==> src/rtl/dmem_store_responder.sv <==
// Data-memory responder: posted-write store buffer drained into a word RAM,
// plus a result mailbox. Define STORE_FWD_EN to forward pending stores to loads.
module dmem_store_responder #(
  parameter int          DEPTH        = 4,
  parameter int          WORDS        = 64,
  parameter logic [31:0] MAILBOX_ADDR = 32'd100,
  parameter logic [31:0] EXPECT       = 32'd25
) (
  input  logic        clk,
  input  logic        reset,
  input  logic        MemWrite,
  input  logic        MemRead,
  input  logic [31:0] DataAdr,
  input  logic [31:0] WriteData,
  output logic [31:0] ReadData,
  output logic        Stall,
  output logic        Done,
  output logic        Pass,
  output logic        Err
);

  localparam int PW = $clog2(DEPTH);
  localparam int IW = $clog2(WORDS);
  localparam int CW = $clog2(DEPTH + 1);

  typedef struct packed {
    logic [IW-1:0] idx;
    logic [31:0]   data;
    logic          mbox;
  } entry_t;

  entry_t        buffer [DEPTH];
  logic [31:0]   ram    [WORDS];
  logic [PW-1:0] head, tail;
  logic [CW-1:0] count;
  logic [31:0]   mailbox;

  logic [IW-1:0] wordIdx;
  logic          aligned, isMbox, full;
  logic          match, loadHazard, push, drain;
  logic [31:0]   fwdData;
  entry_t        headEntry;

  assign wordIdx   = DataAdr[IW+1:2];
  assign aligned   = (DataAdr[1:0] == 2'b00);
  assign isMbox    = (DataAdr == MAILBOX_ADDR);
  assign full      = (count == CW'(DEPTH));
  assign headEntry = buffer[head];

  // Scan oldest to youngest so the last hit is the youngest pending store.
  always_comb begin
    match   = 1'b0;
    fwdData = '0;
    for (int i = 0; i < DEPTH; i++) begin
      if (CW'(i) < count &&
          buffer[head + PW'(i)].idx  == wordIdx &&
          buffer[head + PW'(i)].mbox == isMbox) begin
        match   = 1'b1;
        fwdData = buffer[head + PW'(i)].data;
      end
    end
  end

`ifdef STORE_FWD_EN
  assign loadHazard = 1'b0;
`else
  assign loadHazard = MemRead && match;
`endif

  // A misaligned store is dropped rather than held, so it never stalls.
  assign Stall = (MemWrite && aligned && full) || loadHazard;
  assign push  = MemWrite && aligned && !Stall;
  assign drain = (count != '0) && (!MemRead || loadHazard);

  // Without forwarding a hit always stalls the load, so the value is don't-care.
  always_comb begin
    ReadData = isMbox ? mailbox : ram[wordIdx];
    if (match) ReadData = fwdData;
  end

  // NOTE: sequential state uses non-blocking assignments so every register
  // samples pre-edge values regardless of statement order.
  always_ff @(posedge clk or posedge reset) begin
    if (reset) begin
      head    <= '0;
      tail    <= '0;
      count   <= '0;
      mailbox <= '0;
      Done    <= 1'b0;
      Pass    <= 1'b0;
      Err     <= 1'b0;
    end else begin
      if (push)  tail <= tail + PW'(1);
      if (drain) head <= head + PW'(1);
      case ({push, drain})
        2'b10:   count <= count + CW'(1);
        2'b01:   count <= count - CW'(1);
        default: count <= count;
      endcase
      if (drain && headEntry.mbox) begin
        mailbox <= headEntry.data;
        Done    <= 1'b1;
        if (headEntry.data == EXPECT) Pass <= 1'b1;
      end
      if (MemWrite && !aligned) Err <= 1'b1;
    end
  end

  // NOTE: storage arrays carry no reset; validity comes from the reset
  // pointers and count, and a reset RAM would not map onto block memory.
  always_ff @(posedge clk) begin
    if (push) buffer[tail] <= '{idx: wordIdx, data: WriteData, mbox: isMbox};
  end

  always_ff @(posedge clk) begin
    if (drain && !headEntry.mbox) ram[headEntry.idx] <= headEntry.data;
  end

endmodule

==> config.mk <==
export PLATFORM = ihp-sg13g2
export DESIGN_NAME = dmem_store_responder
export DESIGN_NICKNAME = d
export VERILOG_FILES = /design/src/rtl/dmem_store_responder.sv
export SDC_FILE = /design/constraint.sdc
export NUM_CORES = 2
export LEC_CHECK = 0
export BUFFER_PORTS_ARGS = -buffer_cell sg13g2_buf_2
export CAP_MARGIN = 30
export CORE_MARGIN = 24
export CORE_UTILIZATION = 62
export CTS_CLUSTER_SIZE = 4
export DETAILED_ROUTE_END_ITERATION = 12
export PLACE_DENSITY = 0.82
export REMOVE_ABC_BUFFERS = 1
export SLEW_MARGIN = 20
export SYNTH_ARGS = -nofsm -noshare
export SYNTH_HDL_FRONTEND = slang
export SYNTH_SLANG_ARGS = --single-unit
==> constraint.sdc <==
create_clock -name clk -period 2.3 [get_ports clk]
set_input_delay 0.115 -clock clk [delete_from_list [all_inputs] [get_ports clk]]
set_output_delay 0.115 -clock clk [all_outputs]
set_load 0.05 [all_outputs]
After elaboration in Yosys (flattened, before gate mapping) --
Memories as Yosys holds them, arrays and structs flattened. Index checks and enable logic that the tools add are counted.
Word-level totals: bits in registers 42, RAM bits 2204, bits of input ports 68, memories 2
Operators by class: add/sub/neg operators 6, $lt $le $gt $ge 4, eq/ne operators 13, mux-type cells 15, reduce and logical (&&, ||, !) cells 26
Memory list:
- ram | words 64, width 32, read ports 1, clocked after Yosys merged registers in 0, wr ports 1, RTL line 33 | logic [31:0] ram [WORDS];
- buffer | words 4, width 39, read ports 4, clocked after Yosys merged registers in 0, wr ports 1, RTL line 32 | entry_t buffer [DEPTH];
Operator list (count):
- 32-bit two-way mux | 6
- 32-bit by 5-bit == test with 1-bit output (second input constant) | 1
- 32-bit by 7-bit == test with 1-bit output (second input constant) | 1
- 6-bit == test | 4
- 1-bit logical AND | 16
- 1-bit two-way mux | 8
- 1-bit by 3-bit < comparator with 1-bit output (first input constant) | 2
- 2-bit by 3-bit < comparator with 1-bit output (first input constant) | 2
- 3-bit one-hot mux with 2 select lines | 1
- 2-bit by 1-bit adder with 2-bit output (second input constant) | 2
- 2-bit adder (second input constant) | 2
- 1-bit == test | 4
- 1-bit logical NOT | 4
- 3-bit by 1-bit adder with 3-bit output (second input constant) | 1
- 3-bit == test (second input constant) | 1
- 3-bit nonzero test | 1
- 3-bit by 1-bit subtractor with 3-bit output (second input constant) | 1
- 2-bit by 1-bit == test with 1-bit output (second input constant) | 1
- 2-bit == test (second input constant) | 1
- 2-bit logical NOT | 1
- 1-bit logical OR | 2
- 2-bit AND reduction | 1
- 2-bit nonzero test | 1

Logic depth before layout (Yosys ltp) --
An unclocked memory read counts as a cell.
depth in word-level cells 14, mapped depth 17

Worst setup path before layout --
Ideal clock, no wire load.
kind register to output, from register head[0], to output port ReadData[3], arrival time 2200 ps, data required time 2185 ps, path slack -15 ps, cell stages (with the launch flop) 13, path buffers 6, cell sequence dfrbpq_1 buf_4 buf_4 buf_4 mux4_1 xnor2_1 nor3_1 and3_2 buf_4 buf_4 buf_2 a21oi_1 a221oi_1
On the way: longest elaborated chain between the ends 9, elaborated cells between the ends (all ways) 29, classes of those cells 3 x add/sub; 8 x eq/ne; 9 x mux; 8 x reduce/logical; 1 x memory
RTL lines:
- from (decl) | RTL line 34 | logic [PW-1:0] head, tail;
- from (signal assigned) | RTL line 94 | if (drain) head <= head + PW'(1);
- 2-bit by 1-bit adder with 2-bit output or memory read 4 x 39 bit (tied branches)
- memory read 4 x 39 bit (*)
- 6-bit == test or 1-bit logical AND (tied branches) | RTL line 56, 55
- 1-bit logical AND, on equally long branches | RTL line 55, 56
- 1-bit logical AND (tied with other cells) | RTL line 56 | buffer[head + PW'(i)].idx == wordIdx &&
- 32-bit two-way mux or 1-bit two-way mux (tied branches) (3 in series) | RTL line 55 | if (CW'(i) < count &&
- 32-bit two-way mux (*) | RTL line 78 | if (match) ReadData = fwdData;
- to (decl) | RTL line 15 | output logic [31:0] ReadData,
Every way passes the cells marked *; elsewhere a longest branch is shown, timed or not.

Final worst setup path --
from input port DataAdr[1], to output port ReadData[27]
On the way: longest elaborated chain between the ends 8, elaborated cells between the ends (all ways) 19, classes of those cells 5 x eq/ne; 10 x mux; 4 x reduce/logical
RTL lines:
- from (decl) | RTL line 13 | input logic [31:0] DataAdr,
- 32-bit by 7-bit == test with 1-bit output (*) | RTL line 46 | assign isMbox = (DataAdr == MAILBOX_ADDR);
- 1-bit == test | RTL line 57 | buffer[head + PW'(i)].mbox == isMbox) begin
- 1-bit logical AND | RTL line 56
- 32-bit two-way mux or 1-bit two-way mux (tied branches) (4 in series) | RTL line 55
- 32-bit two-way mux (*) | RTL line 78
Marked as above.

==> impl_metrics.prom <==
# TYPE chip_impl_metric gauge
chip_impl_metric{name="nets",unit=""} 11198
chip_impl_metric{name="yosys.cell_types.count",unit=""} 36
chip_impl_metric{name="tap_cells",unit=""} 0
chip_impl_info{name="synthTopCellsByArea",value="dfrbpq_1 55%, mux2_1 22%, mux4_1 12%"} 1
chip_impl_info{name="synth.cells.most_frequent",value="2,425 x mux2_1, 2,246 x dfrbpq_1, 618 x mux4_1"} 1
chip_impl_metric{name="antenna_found_initial",unit=""} 5
chip_impl_info{name="tritoncts",value="built"} 1
chip_impl_metric{name="vdd.ir_drop.worst",unit="V"} 0.0245
chip_impl_metric{name="total_metal4_wirelength_after_detailed_routing",unit="µm"} 118000
chip_impl_metric{name="drv_fanout",unit=""} 1
chip_impl_metric{name="seq_area_frac_synth",unit="%"} 55.3
chip_impl_metric{name="max_cap_viol_count",unit=""} 0
chip_impl_metric{name="die_w",unit="µm"} 614
chip_impl_info{name="cts-root-buf",value="buf_16"} 1
chip_impl_metric{name="globalRoute.totalOverflow",unit=""} 0
chip_impl_metric{name="required",unit="ps"} 2180
chip_impl_info{name="run_status",value="complete, but fails checks"} 1
chip_impl_metric{name="cts.sink_count",unit=""} 2246
chip_impl_metric{name="multiInputGateArea",unit="µm²"} 77300
chip_impl_metric{name="routed_wl_metal3",unit="µm"} 240000
chip_impl_metric{name="worstMarginPinSlew",unit="ps"} 588
chip_impl_info{name="cp-end-kind",value="output port"} 1
chip_impl_metric{name="via_total_after_detailed_routing",unit=""} 90603
chip_impl_metric{name="io_buffers",unit=""} 103
chip_impl_info{name="violated_checks",value="fanout limit, setup timing"} 1
chip_impl_metric{name="wire_per_inst",unit="µm"} 59.7
chip_impl_metric{name="cts_made_buffers",unit=""} 707
chip_impl_metric{name="postSynthAreaPerCell",unit="µm²"} 27.6
chip_impl_metric{name="drt-initial-drc-count",unit=""} 12207
chip_impl_info{name="hold_start",value="DataAdr[7]"} 1
chip_impl_info{name="startpoint_of_the_most_critical_setup_path",value="DataAdr[1]"} 1
chip_impl_metric{name="number_of_instances_in_the_synthesized_netlist",unit=""} 7207
chip_impl_metric{name="layout_min_cycle_time",unit="ps"} 3190
chip_impl_metric{name="clock_tree.htree_level_count",unit=""} 7
chip_impl_metric{name="fillerInstances",unit=""} 7316
chip_impl_metric{name="drc_errors",unit=""} 0
chip_impl_metric{name="maxSlewViolCount",unit=""} 0
chip_impl_metric{name="synth.cell_area",unit="µm²"} 199000
chip_impl_metric{name="gp_routability_congestion",unit=""} 0.548
chip_impl_metric{name="total_power",unit="µW"} 178000
chip_impl_metric{name="timing.final.crit_share",unit="%"} 139
chip_impl_metric{name="yosys_register_bits",unit=""} 2246
chip_impl_metric{name="core-area",unit="µm²"} 319000
chip_impl_metric{name="die_h",unit="µm"} 614
chip_impl_metric{name="global_route.usage.total",unit="%"} 20.1
chip_impl_info{name="criticalPathCategory",value="input port to output port"} 1
chip_impl_metric{name="slew_headroom",unit="%"} 76.6
chip_impl_metric{name="total_leakage_power",unit="µW"} 6.43
chip_impl_metric{name="detailed_place_hpwl",unit="µm"} 336000
chip_impl_metric{name="drive_gt1_share",unit="%"} 18.4
chip_impl_metric{name="pnr_worst_setup_slack",unit="ps"} -891
chip_impl_metric{name="yosysWarningCount",unit=""} 1
chip_impl_metric{name="clkLatencyLatePin",unit="ps"} 520
chip_impl_info{name="top_layer",value="Metal5"} 1
chip_impl_info{name="synth_flop_cell",value="dfrbpq_1"} 1
chip_impl_info{name="yosys.area.top_type",value="dfrbpq_1"} 1
chip_impl_info{name="unrepaired_setup_endpoints_after_global_routing",value="true"} 1
chip_impl_info{name="critical_path.startpoint_type",value="input port"} 1
chip_impl_metric{name="first_global_vias",unit=""} 84731
chip_impl_metric{name="dpl.cell_count",unit=""} 10313
chip_impl_metric{name="die_area",unit="µm²"} 377000
chip_impl_metric{name="register_area",unit="µm²"} 110000
chip_impl_info{name="synthMostInstantiatedCell",value="mux2_1"} 1
chip_impl_metric{name="maxClockFrequency",unit="MHz"} 313
chip_impl_metric{name="syn2layout_area_growth",unit="%"} 34.7
chip_impl_metric{name="totalWireLength",unit="µm"} 670000
chip_impl_metric{name="grt_start_max_net_pins",unit=""} 17
chip_impl_metric{name="hold_viol",unit=""} 0
chip_impl_metric{name="cts.path.max_buffers",unit=""} 4
chip_impl_metric{name="setup_viol",unit=""} 2278
chip_impl_metric{name="path_max_fanout",unit=""} 7
chip_impl_info{name="min-delay-path-class",value="input port to register"} 1
chip_impl_metric{name="route.detailed.vias_per_inst",unit=""} 8.08
chip_impl_metric{name="critPathArrivalTime",unit="ps"} 3080
chip_impl_metric{name="global_route_wire_length_before_repair",unit="µm"} 844000
chip_impl_metric{name="layoutNonFillerInstCount",unit=""} 11210
chip_impl_metric{name="initial_core_util",unit="%"} 62.4
chip_impl_info{name="rr_startpoint",value="head[0]$_DFFE_PP0P_"} 1
chip_impl_metric{name="finClkSkew",unit="ps"} 26.8
chip_impl_metric{name="timing.hold.ws",unit="ps"} 191
chip_impl_metric{name="wirelength_metal2",unit="µm"} 301000
chip_impl_metric{name="synth_top_area_share",unit="%"} 55.3
chip_impl_metric{name="final_antenna_net_count",unit=""} 0
chip_impl_metric{name="num_io_pins",unit=""} 104
chip_impl_metric{name="power_density",unit="nW/µm²"} 666
chip_impl_metric{name="detailedRoute.firstPassIterationCount",unit=""} 6
chip_impl_metric{name="std_cell_rows",unit=""} 149
chip_impl_metric{name="clk_pin_slew_worst_paths",unit="ps"} 20
-- through the flow --
| stage | cell area (µm²) | TNS, ps | worst slack [ps] | util, % |
|---|---|---|---|---|
| after detailed placement | 228000 | -338160 | -748 | 71.6 |
| after CTS | 266000 | -897940 | -646 | 83.3 |
| final | 268000 | -1057440 | -891 | 84.1 |
| after global placement | 228000 | -257860 | -730 | 71.6 |
| after global routing | 268000 | -1100470 | -976 | 84.0 |
| after floorplan | 203000 | - | -5310 | - |
-- area by class of cell --
class                           instances  share of cell area (%)
Inverter                               23                  0.0474
Antenna cell                            3                 0.00610
Sequential cell                      2246                    41.1
Tie cell                             2204                    5.97
Multi-Input combinational cell       4027                    28.9
Timing Repair Buffer                 1921                    10.8
Clock buffer                          785                    13.3
Clock inverter                          1                 0.00271
-- logic make-up (layout without fill, tap and decap cells) --
| family | count (synthesis) | after routing | synth area share (%) |
|---|---|---|---|
| multiplexers | 3043 | 3043 | 34.0 |
| flip-flops | 2246 | 2246 | 55.3 |
| AND/OR/NAND/NOR | 608 | 608 | 2.82 |
| XOR/XNOR | 32 | 32 | 0.234 |
| other | 1 | 2207 | 0.00365 |
| AO/OA/AOI/OAI | 344 | 344 | 1.73 |
| buffers and inverters | 933 | 2730 | 5.92 |
-- worst paths after layout --
| kind | slack, ps | endpoint | cells after the start |
|---|---|---|---|
| max in group asynchronous | 1400 | mailbox[15]$_DFFE_PP0P_ | 4 |
| worst max register to register | -660 | ram[30][30]$_DFFE_PP_ | 19 |
| worst min-delay path | 190 | buffer[3][38]$_DFFE_PP_ | 3 |
| worst min register to register | 310 | ram[18][2]$_DFFE_PP_ | 1 |
| worst max-delay path | -890 | ReadData[27] | 15 |
| min in group asynchronous | 250 | mailbox[0]$_DFFE_PP0P_ | 2 |
-- cells in the final DEF, fill, tap and decap left out, types with 29 or more instances in the layout --
master	netlist	routed
nor2b_1	70	70
o21ai_1	85	85
mux4_1	618	618
xnor2_1	29	29
nand2b_1	42	38
a21oi_1	152	134
mux2_1	2425	2416
buf_2	145	390
a221oi_1	30	30
buf_16	32	915
buf_4	79	245
dfrbpq_1	2246	2244
nand2_1	77	71
nand4_1	77	77
buf_8	183	434
nand3_1	71	71
and2_1	37	35
tiehi	1	2204
buf_1	471	685
a22oi_1	67	67
dlygate4sd3_1	0	37
nor2_1	110	102
-- layer usage --
metal / vias to the layer above / global-route usage, %
Metal1: 34966 / -
Metal2: 45146 / 49.1
Metal3: 9730 / 27.0
Metal4: 761 / 6.46
Metal5: - / 0.580
-- critical path, stage by stage --
cell           delay (ps)
buf_2                  60
dlygate4sd3_1         400
nor2_1                 90
nand2_1               190
nor4_2                160
buf_2                 150
buf_2                 190
buf_8                 150
nor3_1                 90
a22oi_1               260
buf_2                 170
nand4_1               380
o21ai_1               250
a22oi_1               250
buf_4                 170
-- flip-flops by register name, indices dropped and copies added (netlist names), 2 cells and up --
signal   flops
tail         2
ram       2048
head         2
buffer     156
count        3
mailbox     32
-- where the power goes --
part | switching, µW | internal, µW | total, µW
clock | 19600 | 49400 | 69000
combinational | 22600 | 15700 | 38300
sequential | 5190 | 65900 | 71100
total | 47400 | 131000 | 178000
-- timing repair --
action                                 4_1_cts  5_1_grt
pin swaps                                   46       29
gates resized for setup                    165      199
hold buffers                                37        0
setup endpoints to repair                 2218     2278
endpoints found under the hold margin      134        0
setup buffers                               31       56
No activity file was read; power rests on OpenSTA's default activity.
